`config.mk`:
```
export PLATFORM = asap7
export DESIGN_NAME = coherence_bus_ctrl
export DESIGN_NICKNAME = d
export VERILOG_FILES = /design/src/rtl/coherence_cache_pkg.sv /design/src/rtl/coherence_rr_arb.sv /design/src/rtl/coherence_bus_ctrl.sv
export SDC_FILE = /design/constraint.sdc
export NUM_CORES = 1
export LEC_CHECK = 0
export ABC_AREA = 0
export BUFFER_PORTS_ARGS = -buffer_cell BUFx2_ASAP7_75t_R
export CORE_ASPECT_RATIO = 1.2
export CORE_MARGIN = 1
export CORE_UTILIZATION = 35
export CORNER = BC
export CTS_CLUSTER_DIAMETER = 25
export DETAILED_ROUTE_END_ITERATION = 16
export SYNTH_ARGS = -nofsm -noshare
export SYNTH_HDL_FRONTEND = slang
export SYNTH_HIERARCHICAL = 1
export SYNTH_MINIMUM_KEEP_SIZE = 0
export SYNTH_SLANG_ARGS = --single-unit
```
`constraint.sdc`:
```
# times in ps, capacitances in fF
create_clock -name clk -period 290 [get_ports clk]
set_clock_uncertainty 5 [all_clocks]
set_input_delay 43.5 -clock clk [delete_from_list [all_inputs] [get_ports clk]]
set_output_delay 43.5 -clock clk [all_outputs]
set_load 3 [all_outputs]
```
`src/rtl/coherence_cache_pkg.sv`:
```
// Shared coherence definitions: MESIF state indices, bus ops, snoop response
// bits and the bus controller FSM state type.
package coherence_cache_pkg;

  localparam int MESIF_BITS = 5;
  localparam int MESIF_F    = 0;
  localparam int MESIF_I    = 1;
  localparam int MESIF_S    = 2;
  localparam int MESIF_E    = 3;
  localparam int MESIF_M    = 4;

  localparam int              BUS_OP_BITS = 2;
  localparam logic [BUS_OP_BITS-1:0] BUS_NOP  = 2'd0;
  localparam logic [BUS_OP_BITS-1:0] BUS_RD   = 2'd1;
  localparam logic [BUS_OP_BITS-1:0] BUS_RDX  = 2'd2;
  localparam logic [BUS_OP_BITS-1:0] BUS_UPGR = 2'd3;

  localparam int BUS_RESP_BITS  = 3;
  localparam int LINE_EXIST_BIT = 0;
  localparam int FLUSH_BIT      = 1;
  localparam int FLUSH_OPT_BIT  = 2;

  typedef enum logic [2:0] {
    ST_IDLE,
    ST_SNOOP,
    ST_RESOLVE,
    ST_MEM,
    ST_DONE
  } bus_state_t;

  function automatic logic [MESIF_BITS-1:0] mesif_onehot(input int idx);
    return MESIF_BITS'(1) << idx;
  endfunction

endpackage

```
`src/rtl/coherence_rr_arb.sv`:
```
// Round-robin arbiter: search starts at the pointer, pointer moves past the
// winner whenever a grant is taken.
module coherence_rr_arb #(
  parameter int NUM_CORE = 4,
  parameter int PTR_W    = (NUM_CORE > 1) ? $clog2(NUM_CORE) : 1
) (
  input  logic                clk,
  input  logic                rst,
  input  logic [NUM_CORE-1:0] req,
  input  logic                en,
  output logic [NUM_CORE-1:0] grant,
  output logic [PTR_W-1:0]    grant_idx
);

  logic [PTR_W-1:0] ptr_q;
  logic [PTR_W-1:0] cand;
  logic             found;

  always_comb begin
    grant     = '0;
    grant_idx = '0;
    cand      = '0;
    found     = 1'b0;
    for (int i = 0; i < NUM_CORE; i++) begin
      cand = PTR_W'((int'(ptr_q) + i) % NUM_CORE);
      if (!found && req[cand]) begin
        found       = 1'b1;
        grant[cand] = 1'b1;
        grant_idx   = cand;
      end
    end
  end

  always_ff @(posedge clk or posedge rst) begin
    if (rst) begin
      ptr_q <= '0;
    end else if (en && found) begin
      ptr_q <= (grant_idx == PTR_W'(NUM_CORE - 1)) ? '0 : grant_idx + PTR_W'(1);
    end
  end

endmodule

```
`src/rtl/coherence_bus_ctrl.sv`:
```
// Snooping coherence bus controller: grants one core, snoops peers, resolves
// the MESI/MESIF fill state. Define COHERENCE_FORWARD_EN for MESIF forwarding.
module coherence_bus_ctrl
  import coherence_cache_pkg::*;
#(
  parameter int NUM_CORE     = 4,
  parameter int ADDR_W       = 32,
  parameter int RESP_TIMEOUT = 16
) (
  input  logic                              clk,
  input  logic                              rst,
  input  logic [NUM_CORE-1:0]               req_valid,
  output logic [NUM_CORE-1:0]               req_ready,
  input  logic [NUM_CORE*BUS_OP_BITS-1:0]   req_op,
  input  logic [NUM_CORE*ADDR_W-1:0]        req_addr,
  output logic [NUM_CORE-1:0]               snp_valid,
  output logic [BUS_OP_BITS-1:0]            snp_op,
  output logic [ADDR_W-1:0]                 snp_addr,
  input  logic [NUM_CORE-1:0]               snp_resp_valid,
  input  logic [NUM_CORE*BUS_RESP_BITS-1:0] snp_resp,
  output logic                              mem_req,
  input  logic                              mem_ack,
  output logic [NUM_CORE-1:0]               cmp_valid,
  output logic [MESIF_BITS-1:0]             cmp_state,
  output logic                              cmp_peer_data,
  output logic                              cmp_timeout
);

  localparam int PTR_W = (NUM_CORE > 1) ? $clog2(NUM_CORE) : 1;
  localparam int TMR_W = $clog2(RESP_TIMEOUT + 1);

  bus_state_t                 state_q, state_nxt;
  logic [NUM_CORE-1:0]        grant;
  logic [PTR_W-1:0]           grant_idx;
  logic                       arb_en, accept;
  logic [BUS_OP_BITS-1:0]     grant_op;
  logic [ADDR_W-1:0]          grant_addr;

  logic [PTR_W-1:0]           req_idx_q;
  logic [BUS_OP_BITS-1:0]     op_q;
  logic [ADDR_W-1:0]          addr_q;
  logic [NUM_CORE-1:0]        seen_q;
  logic [BUS_RESP_BITS-1:0]   resp_acc_q;
  logic [TMR_W-1:0]           timer_q;
  logic                       timeout_q;

  logic [NUM_CORE-1:0]        peer_mask, snp_pending, got;
  logic [BUS_RESP_BITS-1:0]   resp_now;
  logic                       all_seen, timer_expired, skip_snoop;
  logic                       peer_data, need_mem;

  function automatic logic [MESIF_BITS-1:0] resolve_state(
    input logic [BUS_OP_BITS-1:0] op,
    input logic                   exist
  );
    logic [MESIF_BITS-1:0] st;
    st = '0;
    case (op)
      BUS_RD: begin
        if (!exist) begin
          st = mesif_onehot(MESIF_E);
        end else begin
`ifdef COHERENCE_FORWARD_EN
          st = mesif_onehot(MESIF_F);
`else
          st = mesif_onehot(MESIF_S);
`endif
        end
      end
      BUS_RDX, BUS_UPGR: st = mesif_onehot(MESIF_M);
      default:           st = '0;
    endcase
    return st;
  endfunction

  assign arb_en = (state_q == ST_IDLE) && !rst;
  assign accept = arb_en && (|grant);

  coherence_rr_arb #(
    .NUM_CORE (NUM_CORE),
    .PTR_W    (PTR_W)
  ) u_arb (
    .clk       (clk),
    .rst       (rst),
    .req       (req_valid),
    .en        (arb_en),
    .grant     (grant),
    .grant_idx (grant_idx)
  );

  assign grant_op   = req_op[int'(grant_idx)*BUS_OP_BITS +: BUS_OP_BITS];
  assign grant_addr = req_addr[int'(grant_idx)*ADDR_W +: ADDR_W];
  assign skip_snoop = (NUM_CORE == 1) || (grant_op == BUS_NOP);

  // Snoop bookkeeping: a response only counts while its strobe is still up.
  always_comb begin
    peer_mask   = ~(NUM_CORE'(1) << req_idx_q);
    snp_pending = (state_q == ST_SNOOP) ? (peer_mask & ~seen_q) : '0;
    got         = snp_pending & snp_resp_valid;
    resp_now    = '0;
    for (int i = 0; i < NUM_CORE; i++) begin
      if (got[i]) resp_now = resp_now | snp_resp[i*BUS_RESP_BITS +: BUS_RESP_BITS];
    end
    all_seen      = (((seen_q | got) & peer_mask) == peer_mask);
    timer_expired = (timer_q == TMR_W'(RESP_TIMEOUT - 1)) && !all_seen;
    peer_data     = resp_acc_q[FLUSH_BIT] | resp_acc_q[FLUSH_OPT_BIT];
    need_mem      = ((op_q == BUS_RD) || (op_q == BUS_RDX)) && !peer_data;
  end

  always_ff @(posedge clk or posedge rst) begin
    if (rst) begin
      state_q <= ST_IDLE;
    end else begin
      state_q <= state_nxt;
    end
  end

  always_comb begin
    state_nxt     = state_q;
    req_ready     = '0;
    snp_valid     = '0;
    snp_op        = '0;
    snp_addr      = '0;
    mem_req       = 1'b0;
    cmp_valid     = '0;
    cmp_state     = '0;
    cmp_peer_data = 1'b0;
    cmp_timeout   = 1'b0;
    case (state_q)
      ST_IDLE: begin
        if (accept) begin
          req_ready = grant;
          state_nxt = skip_snoop ? ST_RESOLVE : ST_SNOOP;
        end
      end
      ST_SNOOP: begin
        snp_valid = snp_pending;
        snp_op    = op_q;
        snp_addr  = addr_q;
        if (all_seen || timer_expired) state_nxt = ST_RESOLVE;
      end
      ST_RESOLVE: state_nxt = need_mem ? ST_MEM : ST_DONE;
      ST_MEM: begin
        mem_req = 1'b1;
        if (mem_ack) state_nxt = ST_DONE;
      end
      ST_DONE: begin
        cmp_valid     = NUM_CORE'(1) << req_idx_q;
        cmp_state     = resolve_state(op_q, resp_acc_q[LINE_EXIST_BIT]);
        cmp_peer_data = peer_data;
        cmp_timeout   = timeout_q;
        state_nxt     = ST_IDLE;
      end
      default: state_nxt = ST_IDLE;
    endcase
  end

  always_ff @(posedge clk or posedge rst) begin
    if (rst) begin
      req_idx_q  <= '0;
      seen_q     <= '0;
      resp_acc_q <= '0;
      timer_q    <= '0;
      timeout_q  <= 1'b0;
    end else begin
      case (state_q)
        ST_IDLE: begin
          if (accept) begin
            req_idx_q  <= grant_idx;
            seen_q     <= '0;
            resp_acc_q <= '0;
            timer_q    <= '0;
            timeout_q  <= 1'b0;
          end
        end
        ST_SNOOP: begin
          seen_q     <= seen_q | got;
          resp_acc_q <= resp_acc_q | resp_now;
          timer_q    <= timer_q + TMR_W'(1);
          if (timer_expired) timeout_q <= 1'b1;
        end
        default: ;
      endcase
    end
  end

  // Request payload is only observed after acceptance, so it needs no reset.
  always_ff @(posedge clk) begin
    if (accept) begin
      op_q   <= grant_op;
      addr_q <= grant_addr;
    end
  end

endmodule

```
# Yosys cells after proc, flatten, opt, wreduce, memory -nomap -nowiden
# Index checks and enable logic that the tools add are counted.
# op_classes
n_bitwise	14
n_lt_le_gt_ge	8
n_addsub	5
eq_ne	14
muxes	61
shifts	3
n_reduce_logical	29
# op_table
operator	n
variable part select 128 x 8 -> 32 bit	1
2-to-1 mux 4 bit	11
2-to-1 mux 32 bit	1
2-to-1 mux 3 bit	9
case mux 5 bit (2 select lines)	2
2-to-1 mux 1 bit	17
bitwise OR 4 bit	4
2-to-1 mux 2 bit	7
bitwise AND 4 bit	3
logical AND 1 bit	12
< comparator 2 x 3 -> 1 bit, second input constant	4
bitwise OR 3 bit	4
case mux 3 bit (4 select lines)	1
2-to-1 mux 5 bit	2
binary-select mux 1 bit (select 2 bit)	4
demux 1 bit (select 2 bit)	4
greater-or-equal comparator 2 x 1 -> 1 bit, second input constant	4
inverter 4 bit	2
case mux 4 bit (2 select lines)	1
variable part select 8 x 4 -> 2 bit	1
== test 2 bit, second input constant	3
== test 3 x 2 -> 1 bit, second input constant	2
zero test 1 bit	6
inequality test 2 bit, second input constant	3
21 further kinds	26
# totals
input_bits	159
out_inout_bits	54
word_cells	143
ff_bits	54

# Longest topological paths before layout
# Gate-level depths: netlist of the first run.
# logic_depth
ltp_word	17
ltp_mapped	11
ltp_nobuf	10

# Cells and area by module
# Netlist of the first run, hierarchy kept.
# modules_own_cells
module	n_inst	cells_each	seq_area_each_um2	area_per_inst_um2
coherence_bus_ctrl	1	518	16.738	57.897
coherence_rr_arb	1	33	0.758	3.893

# Worst setup path before layout of the first run
# Ideal clock, no wire load.
# synth_path
path_kind	register -> register
from	register u_arb.ptr_q[1]
to	register timer_q[1]
n_path_buf	1
path_stages_with_launch	12
path_slack_ps	13.8
arrival_ps	256.6
path_cell_list	DFFASRHQNx1 > INVx1 > AO21x1 > AO221x2 > INVx1 > AND2x2 > OR4x1 > BUFx3 > AOI21x1 > OR3x2 > XOR2x2 > AND2x2
# synth_via
elab_chain_cells	16
# synth_lines
element	line_no	rtl
from (decl)	coherence_rr_arb.sv:15	logic [PTR_W-1:0] ptr_q;
from (signal assigned)	coherence_rr_arb.sv:38	ptr_q <= (grant_idx == PTR_W'(NUM_CORE - 1)) ? '0 : grant_idx + PTR_W'(1);
parallel branches: the longest is 11 deep, another holds < comparator 2 x 3 -> 1 bit	--	
2-to-1 mux 4 bit (*)	coherence_rr_arb.sv:26	if (!found && req[cand]) begin
via grant[3]	coherence_bus_ctrl.sv:33	logic [NUM_CORE-1:0] grant;
OR reduction 4 bit (*)	coherence_bus_ctrl.sv:77	assign accept = arb_en && (|grant);
logical AND 1 bit (*)	coherence_bus_ctrl.sv:77	
inequality test 2 bit (no source line) (*)	--	
AND reduction 2 bit (no source line) (*)	--	
to (signal assigned)	coherence_bus_ctrl.sv:179	timer_q <= timer_q + TMR_W'(1);
to (decl)	coherence_bus_ctrl.sv:44	logic [TMR_W-1:0] timer_q;
# Mark *: on every way through the listed nets, which the timed path passes. The select of a mux whose other input is x is not followed.
# A chain may end at the register's enable or synchronous reset.

# Worst setup path after layout of the first run
# layout_path
from	register u_arb.ptr_q[1]
to	register state_q[0]
# layout_via
elab_chain_cells	17
# layout_lines
element	line_no	rtl
parallel branches: the longest is 11 deep, another holds adder 2 x 1 -> 2 bit	--	
2-to-1 mux 2 bit (*)	coherence_rr_arb.sv:26	
via grant_idx[1]	coherence_bus_ctrl.sv:34	logic [PTR_W-1:0] grant_idx;
variable part select 8 x 4 -> 2 bit (*)	coherence_bus_ctrl.sv:91	assign grant_op = req_op[int'(grant_idx)*BUS_OP_BITS +: BUS_OP_BITS];
zero test 2 bit (*)	coherence_bus_ctrl.sv:93	assign skip_snoop = (NUM_CORE == 1) || (grant_op == BUS_NOP);
2-to-1 mux 2 bit (*)	coherence_bus_ctrl.sv:133	state_nxt = skip_snoop ? ST_RESOLVE : ST_SNOOP;
2-to-1 mux 3 bit (*)	coherence_bus_ctrl.sv:131	if (accept) begin
case mux 3 bit (4 select lines) (*)	coherence_bus_ctrl.sv:129	case (state_q)
to (signal assigned)	coherence_bus_ctrl.sv:114	state_q <= state_nxt;
to (decl)	coherence_bus_ctrl.sv:32	bus_state_t state_q, state_nxt;
# Marked as above.

==> results of run 1 <==
## layer usage
metal,wire length [um],GRT usage,share of wire,vias to the layer above
M1,-,-,-,2237
M6,0,0,0,0
M2,585,0.1737,0.36,2817
M5,83,0.02840,0.051,0
M4,256,0.05638,0.16,88
M3,708,0.1541,0.43,411
M7,0,0,0,-
## cells by family (layout without fill, tap and decap cells)
kind of cell | count (synthesis) | after routing | synth area share
xor+xnor | 3 | 3 | 0.007787
compound gates | 150 | 150 | 0.2846
buf+inv | 141 | 339 | 0.1312
flops | 54 | 54 | 0.2832
other cells | 3 | 22 | 0.002124
simple gates | 200 | 201 | 0.2912
## registers in the layout (all words and copies together) (netlist names), 2 cells and up
signal and flops:
resp_acc_q 3, req_idx_q 2, u_arb/ptr_q 2, seen_q 4, state_q 3, op_q 2, addr_q 32, timer_q 5
## synthesized netlist by cell type (2+ instances only)
| master | n |
|---|---|
| NAND2x1 | 73 |
| NOR2x2 | 2 |
| AO222x2 | 3 |
| AO32x1 | 3 |
| BUFx3 | 9 |
| AND2x2 | 15 |
| XOR2x2 | 2 |
| NOR2x1 | 41 |
| INVx1 | 97 |
| TIEHIx1 | 2 |
| OA211x2 | 70 |
| AND4x1 | 7 |
| AOI21x1 | 4 |
| OA21x2 | 9 |
| NAND2x2 | 2 |
| DFFHQNx1 | 34 |
| OAI21x1 | 35 |
| OR2x2 | 6 |
| BUFx2 | 25 |
| DFFASRHQNx1 | 20 |
| OR3x1 | 35 |
| AO21x1 | 18 |
| INVx2 | 2 |
| AND3x1 | 12 |
| OR4x1 | 4 |
| AO31x2 | 2 |
| BUFx6f | 7 |
## worst paths after layout
check,from,to,slack (ps),cells after the start
setup reg to reg,u_arb/ptr_q[1]$_DFFE_PP0P_,state_q[0]$_DFFE_PP0P_,7,9
hold / removal,rst,u_arb/ptr_q[0]$_DFFE_PP0P_,2,3
max in group asynchronous,rst,state_q[0]$_DFFE_PP0P_,238,4
min in group clk,snp_resp_valid[3],seen_q[3]$_DFFE_PP0P_,19,3
setup / recovery,u_arb/ptr_q[1]$_DFFE_PP0P_,state_q[0]$_DFFE_PP0P_,7,9
hold reg to reg,addr_q[31]$_DFFE_PP_,addr_q[31]$_DFFE_PP_,31,1
## power breakdown
group	leakage, nW	switching, W	internal (W)
clock network	0.647	0.0000939	0.0000614
logic	37.5	0.000684	0.000652
registers	7.55	0.000141	0.000515
total	45.7	0.000919	0.00123
## worst max-delay path, cell delays in order, from the launching register on
cell	delay, ps
DFFASRHQNx1	49
BUFx3	18
OA211x2	19
OA22x2	25
BUFx3	27
INVx1	21
OA211x2	33
AO21x1	24
AOI21x1	13
AO31x2	17
## metrics by stage
stage          total power, W  instances
2_1_floorplan        0.001781        570
4_1_cts              0.002150        873
6_report             0.002148        875
3_3_place_gp         0.001988        864
5_1_grt              0.002230        875
3_5_place_dp         0.002000        864
## layout make-up
class,instances,area (um^2)
clock buffers,6,0.6853
clock inverters,2,0.1604
fillers,926,92.38
inverters,99,4.389
multi-input cells,354,36.19
flip-flops and latches,54,17.50
well taps,106,3.091
tie cells,22,0.9623
repair buffers,232,17.74
## repair_timing
action / CTS / global route
setup buffers: 0 / 1
endpoints found under the hold margin: 2 / 0
hold buffers: 1 / 0
gates resized for setup: 0 / 2
setup endpoints to repair: 0 / 34
## placed cells by master, fill, tap and decap left out, types with 2 or more instances in the layout
| cell type | Yosys | final |
|---|---|---|
| AND2x2 | 15 | 15 |
| AND3x1 | 12 | 12 |
| AND4x1 | 7 | 7 |
| AO21x1 | 18 | 18 |
| AO222x2 | 3 | 3 |
| AO31x2 | 2 | 2 |
| AO32x1 | 3 | 3 |
| AOI21x1 | 4 | 4 |
| BUFx2 | 25 | 211 |
| BUFx3 | 9 | 12 |
| BUFx4 | 0 | 5 |
| BUFx6f | 7 | 9 |
| DFFASRHQNx1 | 20 | 20 |
| DFFHQNx1 | 34 | 34 |
| INVx1 | 97 | 96 |
| INVx2 | 2 | 3 |
| NAND2x1 | 73 | 74 |
| NAND2x2 | 2 | 2 |
| NOR2x1 | 41 | 41 |
| NOR2x2 | 2 | 2 |
| OA211x2 | 70 | 70 |
| OA21x2 | 9 | 9 |
| OAI21x1 | 35 | 35 |
| OR2x2 | 6 | 5 |
| OR3x1 | 35 | 35 |
| OR4x1 | 4 | 3 |
| TIEHIx1 | 2 | 20 |
| TIELOx1 | 1 | 2 |
| XOR2x2 | 2 | 2 |
==> flow_metrics.py, run 1 <==
metrics = {
    "synth": {
        "synth_cells": 551,
        "yosys_warnings": 33,
        "ys_seq_elements": 54,
        "yosysSeqAreaShare": 0.2832,
        "syn_avg_cell_area_um2": 0.1121,
        "synth.top_cell.area_share": 0.1605,
        "yosysTopAreaCell": "DFFHQNx1",
        "synth_ff_type": "DFFHQNx1",
        "yosys.cell_types.count": 39,
        "synth.area.top_cells": "DFFHQNx1 16%, OA211x2 13%, DFFASRHQNx1 12%",
        "synthesis.area_um2": 61.79,
        "synthArstFlopShare": 0.3704,
    },
    "sta": {
        "tightest_slew_ps": 77.38,
        "fmaxAchievable_mhz": 3532,
        "slew-limit-headroom": 0.7582,
        "fin_crit_ps": 283.2,
        "setup_ws_ps": 6.846,
        "finalHoldViolCount": 0,
        "hold_ws_ps": 2.131,
        "setup-tns-final_ps": 0,
        "period_share": 0.9764,
        "slew_violations": 0,
        "rsz0062_at_grt": "no",
        "setup_viol": 0,
    },
    "route": {
        "drt_iter0_markers": 110,
        "dr.pass1.iters": 4,
        "wl_per_cell_um": 1.866,
        "drt-total-wl_um": 1633,
        "avgViaCountPerCell": 6.346,
        "drc": 0,
        "via_count": 5553,
        "postRouteAntennaNets": 0,
    },
    "placement": {
        "hpwlAfterDp_um": 1365,
        "gp_congestion": 0.5741,
        "placedInstanceArea_um2": 79.58,
        "portBuffers": 210,
        "place_ws_ps": 1.016,
    },
    "die": {
        "core_um2": 173.1,
        "start_util": 0.3570,
        "die_area_um2": 233.9,
        "row_count": 53,
        "die_h_um": 16.56,
        "die_width_um": 14.13,
        "boundaryPins": 213,
    },
    "critical_path": {
        "crit_path_end_kind": "register",
        "path_max_fanout": 35,
        "worst_setup_path_start_kind": "register",
        "cp_data_required_time_ps": 316,
        "crit_type": "register to register",
        "critPathArrivalTime_ps": 310,
    },
    "cells_and_area": {
        "finalCoreUtilization": 0.4663,
        "area.growth.synth_to_final_pct": 30.63,
        "drive_gt1_frac": 0.4720,
        "antenna_cells": 0,
        "fin_area_um2": 80.71,
        "nets": 927,
    },
    "power": {
        "peakVddDrop_v": 0.004659,
        "p_per_area_nw_per_um2": 26610,
        "power.leakage_nw": 45.65,
    },
    "min_path": {
        "hold_path_class": "input pin to asynchronous set/reset pin",
    },
    "clock_tree": {
        "cts-buffers-inserted": 5,
        "clk_pin_slew_ps": 23,
        "cts_root_buf": "BUFx4",
        "cts_tree": "done",
        "clk_latency_ps": 45,
        "clockBufferDepth": 2,
        "cts.sinks": 54,
        "htree_levels": 2,
    },
    "global_routing": {
        "grt_pass1_vias": 5379,
        "grt_max_degree": 36,
        "grt-ovfl-total": 0,
        "grt_pass1_wl_um": 2543,
        "gr-usage-all-layers": 0.08339,
    },
    "flow_run": {
        "maxCapViolations": 0,
    },
    "outcome": {
        "run_status": "complete, no violations",
    },
}
(Power assumes the default switching activity.)
==> inputs of run 2 (changes only) <==
CTS_BUF_LIST = BUFx8_ASAP7_75t_R BUFx16f_ASAP7_75t_R   (was unset)
SETUP_SLACK_MARGIN = 30.0   (was unset)
==> run 2 against run 1 <==
  * The run now ends with setup timing unresolved
  * Hold slack gained 9.1 ps
  * Setup slack lost 7.2 ps
  * Global-route usage grew 0.24 points
  * Utilization grew 0.92 points
  * Sequential cell count is the same
  * Clock power grew 32%
  * Cell count grew 0.11%
  * Clock-buffer cell count is the same
  * Via count shrank 0.13%
  * Power grew 4.9%
  * Combinational power grew 4%
  * Final area grew 2.0%
  * Critical endpoint is now addr_q[2]$_DFFE_PP_
==> flow_metrics.py, run 2 (synthesis gave the netlist of run 1 again) <==
metrics = {
    "outcome": {
        "run_status": "finished with violations",
        "violations": "setup timing",
    },
    "critical_path": {
        "r2r_setup_slack_ps": -0.3,
        "cp_data_required_time_ps": 313,
        "reg2reg_depth": 10,
        "r2r_start": "u_arb/ptr_q[1]$_DFFE_PP0P_",
        "crit_chain": "AND2x2 -> AO21x1 -> AO221x2 -> INVx3 -> BUFx24 -> BUFx12f -> NAND2x1 -> OA211x2 -> OR3x1 -> OAI21x1",
        "crit_path_end_kind": "register",
        "reg2reg_to": "addr_q[2]$_DFFE_PP_",
        "crit_type": "register to register",
        "critPathMaxStageDelay_ps": 50,
        "path_max_fanout": 61,
        "critPathArrivalTime_ps": 314,
        "slowest_stage": "DFFASRHQNx1",
        "worst_setup_path_start_kind": "register",
    },
    "cells_and_area": {
        "largestRegisters": "addr_q (32), timer_q (5), seen_q (4)",
        "mostFrequentLayoutCells": "209 x BUFx2, 96 x INVx1, 73 x NAND2x1, 70 x OA211x2, 41 x NOR2x1",
        "fin_area_um2": 82.30,
        "antenna_cells": 0,
        "nets": 928,
        "drive_gt1_frac": 0.4766,
        "finalNonFillerCells": 876,
        "area.growth.synth_to_final_pct": 33.20,
        "final_common_cell": "BUFx2",
        "regMostFlops": "addr_q",
        "largest_register_ffs": 32,
    },
    "clock_tree": {
        "cts_tree": "done",
        "htree_levels": 2,
        "clk_latency_ps": 39,
        "cts.sinks": 54,
        "cts-buffers-inserted": 5,
        "cts_root_buf": "BUFx8",
        "clockBufferDepth": 2,
        "clk_pin_slew_ps": 14,
    },
    "sta": {
        "period_share": 1.001,
        "slew-limit-headroom": 0.6351,
        "fin_crit_ps": 290.3,
        "setup_viol": 2,
        "slew_violations": 0,
        "tightest_slew_ps": 116.8,
        "rsz0062_at_grt": "yes",
        "finalHoldViolCount": 0,
        "fmaxAchievable_mhz": 3445,
        "setup_ws_ps": -0.3128,
    },
    "route": {
        "dr.pass1.iters": 3,
        "wl_per_cell_um": 1.897,
        "via_count": 5546,
        "postRouteAntennaNets": 0,
        "drt_iter0_markers": 51,
        "drt-total-wl_um": 1662,
        "drc": 0,
        "avgViaCountPerCell": 6.331,
    },
    "placement": {
        "placed_cells": 861,
        "gp_congestion": 0.5735,
        "hpwlAfterDp_um": 1376,
        "placedInstanceArea_um2": 79.39,
        "portBuffers": 210,
    },
    "power": {
        "p_per_area_nw_per_um2": 27380,
        "peakVddDrop_v": 0.005531,
        "report.power.total_w": 0.002254,
        "power.leakage_nw": 47.38,
    },
    "global_routing": {
        "grt_use_m3": 0.1662,
        "grt_max_degree": 61,
        "grt_pass1_vias": 5530,
        "grt_use_m2": 0.1725,
        "grt-ovfl-total": 0,
        "grt_pass1_wl_um": 2607,
        "grt_most_used_layer": "M2",
        "grtUsagem4": 0.04985,
        "gr-usage-all-layers": 0.08577,
    },
    "die": {
        "row_count": 53,
        "die_width_um": 14.13,
        "boundaryPins": 213,
        "die_h_um": 16.56,
        "die_area_um2": 233.9,
        "core_um2": 173.1,
        "start_util": 0.3570,
    },
    "flow_run": {
        "maxCapViolations": 0,
    },
    "min_path": {
        "hold_path_class": "input pin to asynchronous set/reset pin",
    },
}
## run 2: changes by cell type in the layout (fill, tap and decap cells not counted), moves of 2 or more
| cell | previous run | this run |
|---|---|---|
| AO21x2 | 0 | 2 |
| BUFx3 | 12 | 10 |
| AO21x1 | 18 | 16 |
| BUFx6f | 9 | 7 |
| BUFx4f | 0 | 2 |
| BUFx4 | 5 | 1 |
| BUFx12f | 0 | 4 |
| BUFx2 | 211 | 209 |
| BUFx8 | 1 | 5 |
## run 2: cell type report
class                      instances  area, um^2
fill                             945       90.79
timing repair buffer             234       18.95
inverter                          99       4.418
sequential                        54       17.50
multi-input combinational        353       36.10
tie                               22      0.9623
clock buffer                       6       1.196
clock inverter                     2     0.08748
tap                              106       3.091
## run 2: worst max path at each step
stage                                    start                         to  slack [ps]  depth (start not counted)
global placement                  req_valid[0]        addr_q[2]$_DFFE_PP_         0.1                         11
finish              u_arb/ptr_q[1]$_DFFE_PP0P_        addr_q[2]$_DFFE_PP_        -0.3                         10
detailed placement                req_valid[0]        addr_q[5]$_DFFE_PP_         0.2                         11
floorplan           u_arb/ptr_q[1]$_DFFE_PP0P_     timer_q[1]$_DFFE_PP0P_          21                         11
global route        u_arb/ptr_q[1]$_DFFE_PP0P_        addr_q[2]$_DFFE_PP_          -5                         10
CTS                 u_arb/ptr_q[1]$_DFFE_PP0P_  resp_acc_q[1]$_DFFE_PP0P_          20                          9
## run 2: critical path, delay by kind of cell (launching register included)
kind,cells,cell delay (ps)
AOI/OAI and AO/OA,4,81
buffers and inverters,3,59
and+or+nand+nor,3,52
DFF,1,50
## run 2: power breakdown
group / leakage, nW / switching [W] / internal [W]
registers: 7.55 / 0.000139 / 0.000518
logic: 38.7 / 0.000694 / 0.000699
clock network: 1.12 / 0.0000930 / 0.000111
total: 47.4 / 0.000926 / 0.00133
## run 2: per-stage QoR
stage | worst slack [ps] | hold slack [ps] | TNS [ps] | util
after global routing | -4.862 | 10.57 | -22.37 | 0.4755
after CTS | 19.53 | 10.94 | 0 | 0.4714
final | -0.3128 | 11.25 | -0.5241 | 0.4755
after floorplan | 21.32 | 25.39 | 0 | -
after global placement | 0.1300 | 30.97 | 0 | 0.4586
after detailed placement | 0.2363 | 31.23 | 0 | 0.4586
## run 2: repair_timing
| action | CTS | global route |
|---|---|---|
| hold endpoints to repair | 2 | 0 |
| resized for setup | 14 | 11 |
| setup buffers | 4 | 1 |
| endpoints found under the setup margin | 70 | 60 |
| pin swaps | 2 | 2 |
| hold buffers | 1 | 0 |
| gates cloned | 0 | 1 |
## run 2: metal layers
metal	up-vias	wire [um]
M6	0	0
M2	2825	593
M7	-	0
M3	376	760
M5	0	100
M1	2238	-
M4	107	207
==> inputs of run 3 (changes only) <==
RECOVER_POWER = 100   (was unset)
==> run 3 against run 2 <==
  * The flow now finishes without violations
  * Clock-buffer cell count did not move
  * Utilization fell by 0.24 points
  * Critical endpoint unchanged
  * First-iteration DRC count fell by 12%
==> flow_metrics.py, run 3 (synthesis gave the netlist of run 1 again) <==
metrics = {
    "sta": {
        "fmaxAchievable_mhz": 3477,
        "rsz0062_at_grt": "yes",
        "setup-tns-final_ps": 0,
        "slew-limit-headroom": 0.6324,
        "fin_crit_ps": 287.6,
        "slew_violations": 0,
        "finalHoldViolCount": 0,
        "setup_viol": 0,
        "period_share": 0.9917,
        "tightest_slew_ps": 117.6,
    },
    "power": {
        "peakVddDrop_v": 0.005359,
        "power.leakage_nw": 46.84,
        "report.power.total_w": 0.002237,
        "p_per_area_nw_per_um2": 27310,
    },
    "critical_path": {
        "slowest_stage": "DFFASRHQNx1",
        "crit_path_end_kind": "register",
        "critPathArrivalTime_ps": 311,
        "crit_type": "register to register",
        "crit_chain": "AND2x2 -> AO21x1 -> AO221x2 -> INVx3 -> BUFx24 -> BUFx12f -> NAND2x1 -> OA211x2 -> OR3x1 -> OAI21x1",
        "critPathMaxStageDelay_ps": 50,
        "path_max_fanout": 61,
        "cp_data_required_time_ps": 313,
        "worst_setup_path_start_kind": "register",
    },
    "route": {
        "drt-total-wl_um": 1661,
        "postRouteAntennaNets": 0,
        "wl_per_cell_um": 1.896,
        "avgViaCountPerCell": 6.339,
        "drt_iter0_markers": 45,
        "drc": 0,
        "via_count": 5553,
        "dr.pass1.iters": 3,
    },
    "clock_tree": {
        "clk_latency_ps": 39,
        "cts-buffers-inserted": 5,
        "htree_levels": 2,
        "clockBufferDepth": 2,
        "cts_tree": "done",
        "clk_pin_slew_ps": 14,
        "cts_root_buf": "BUFx8",
        "cts.sinks": 54,
    },
    "die": {
        "start_util": 0.3570,
        "row_count": 53,
        "die_h_um": 16.56,
        "boundaryPins": 213,
        "die_width_um": 14.13,
        "core_um2": 173.1,
        "die_area_um2": 233.9,
    },
    "global_routing": {
        "grt_max_degree": 61,
        "grt_use_m2": 0.1725,
        "grtUsagem4": 0.04985,
        "grt_most_used_layer": "M2",
        "grt-ovfl-total": 0,
        "gr-usage-all-layers": 0.08577,
        "grt_use_m3": 0.1662,
        "grt_pass1_vias": 5530,
        "grt_pass1_wl_um": 2607,
    },
    "placement": {
        "gp_congestion": 0.5735,
        "portBuffers": 210,
        "placed_cells": 861,
        "placedInstanceArea_um2": 79.39,
        "hpwlAfterDp_um": 1376,
    },
    "cells_and_area": {
        "drive_gt1_frac": 0.4688,
        "regMostFlops": "addr_q",
        "area.growth.synth_to_final_pct": 32.54,
        "nets": 928,
        "fin_area_um2": 81.90,
        "largest_register_ffs": 32,
        "largestRegisters": "addr_q (32), timer_q (5), seen_q (4)",
        "mostFrequentLayoutCells": "211 x BUFx2, 97 x INVx1, 75 x NAND2x1, 70 x OA211x2, 43 x NOR2x1",
        "finalNonFillerCells": 876,
        "antenna_cells": 0,
        "final_common_cell": "BUFx2",
    },
    "outcome": {
        "run_status": "complete, no violations",
    },
    "min_path": {
        "hold_path_class": "input pin to asynchronous set/reset pin",
    },
    "flow_run": {
        "maxCapViolations": 0,
    },
}
-- run 3: cell count changes in the layout (fill, tap and decap cells not counted), moves of 2 or more --
| cell | delta |
|---|---|
| NAND2x2 | -2 |
| NOR2x1 | +2 |
| NOR2x2 | -2 |
| BUFx2 | +2 |
| NAND2x1 | +2 |
-- run 3: per-layer routing --
layer | part of all wire | wire, um | vias to the layer above
M1 | - | - | 2238
M2 | 0.36 | 594 | 2831
M3 | 0.46 | 758 | 375
M4 | 0.12 | 207 | 109
M5 | 0.061 | 101 | 0
M6 | 0 | 0 | 0
M7 | 0 | 0 | -
-- run 3: per-stage QoR --
stage | util | worst slack [ps] | hold slack [ps]
2_1_floorplan | - | 21.32 | 25.39
3_3_place_gp | 0.4586 | 0.1300 | 30.97
3_5_place_dp | 0.4586 | 0.2363 | 31.23
4_1_cts | 0.4714 | 19.53 | 10.94
5_1_grt | 0.4731 | -1.785 | 9.447
6_report | 0.4731 | 2.403 | 10.10
-- run 3: cell type report --
type	instances	area [um^2]
flip-flops and latches	54	17.50
inverters	99	4.403
multi-input cells	353	35.79
repair buffers	234	18.87
clock buffers	6	1.196
clock inverters	2	0.08748
tie cells	22	0.9623
fillers	950	91.20
well taps	106	3.091
-- run 3: final timing paths --
path,end,slack (ps),cells after the start,from
setup / recovery,addr_q[2]$_DFFE_PP_,2,10,u_arb/ptr_q[1]$_DFFE_PP0P_
hold / removal,u_arb/ptr_q[1]$_DFFE_PP0P_,10,3,rst
setup reg to reg,addr_q[2]$_DFFE_PP_,2,10,u_arb/ptr_q[1]$_DFFE_PP0P_
hold reg to reg,addr_q[0]$_DFFE_PP_,31,1,addr_q[0]$_DFFE_PP_
max in group asynchronous,timer_q[3]$_DFFE_PP0P_,221,4,rst
min in group clk,seen_q[3]$_DFFE_PP0P_,26,3,snp_resp_valid[3]
-- run 3: timing repair --
item / 4_1_cts / 5_1_grt
cloned: 0 / 1
hold buffers: 1 / 0
endpoints found under the hold margin: 2 / 0
pin swaps: 2 / 2
setup buffers: 4 / 1
gates resized for setup: 14 / 11
setup endpoints to repair: 70 / 60
-- run 3: critical path: cells and delay by family (launching register included) --
family | cells | cell delay, ps
flops | 1 | 50
simple gates | 3 | 52
buf+inv | 3 | 59
compound gates | 4 | 79
-- run 3: report_power, final --
part,internal [W],leakage (nW),switching [W]
sequential,0.000518,7.55,0.000138
combinational,0.000690,38.2,0.000687
clock,0.000111,1.12,0.0000930
total,0.00132,46.8,0.000918
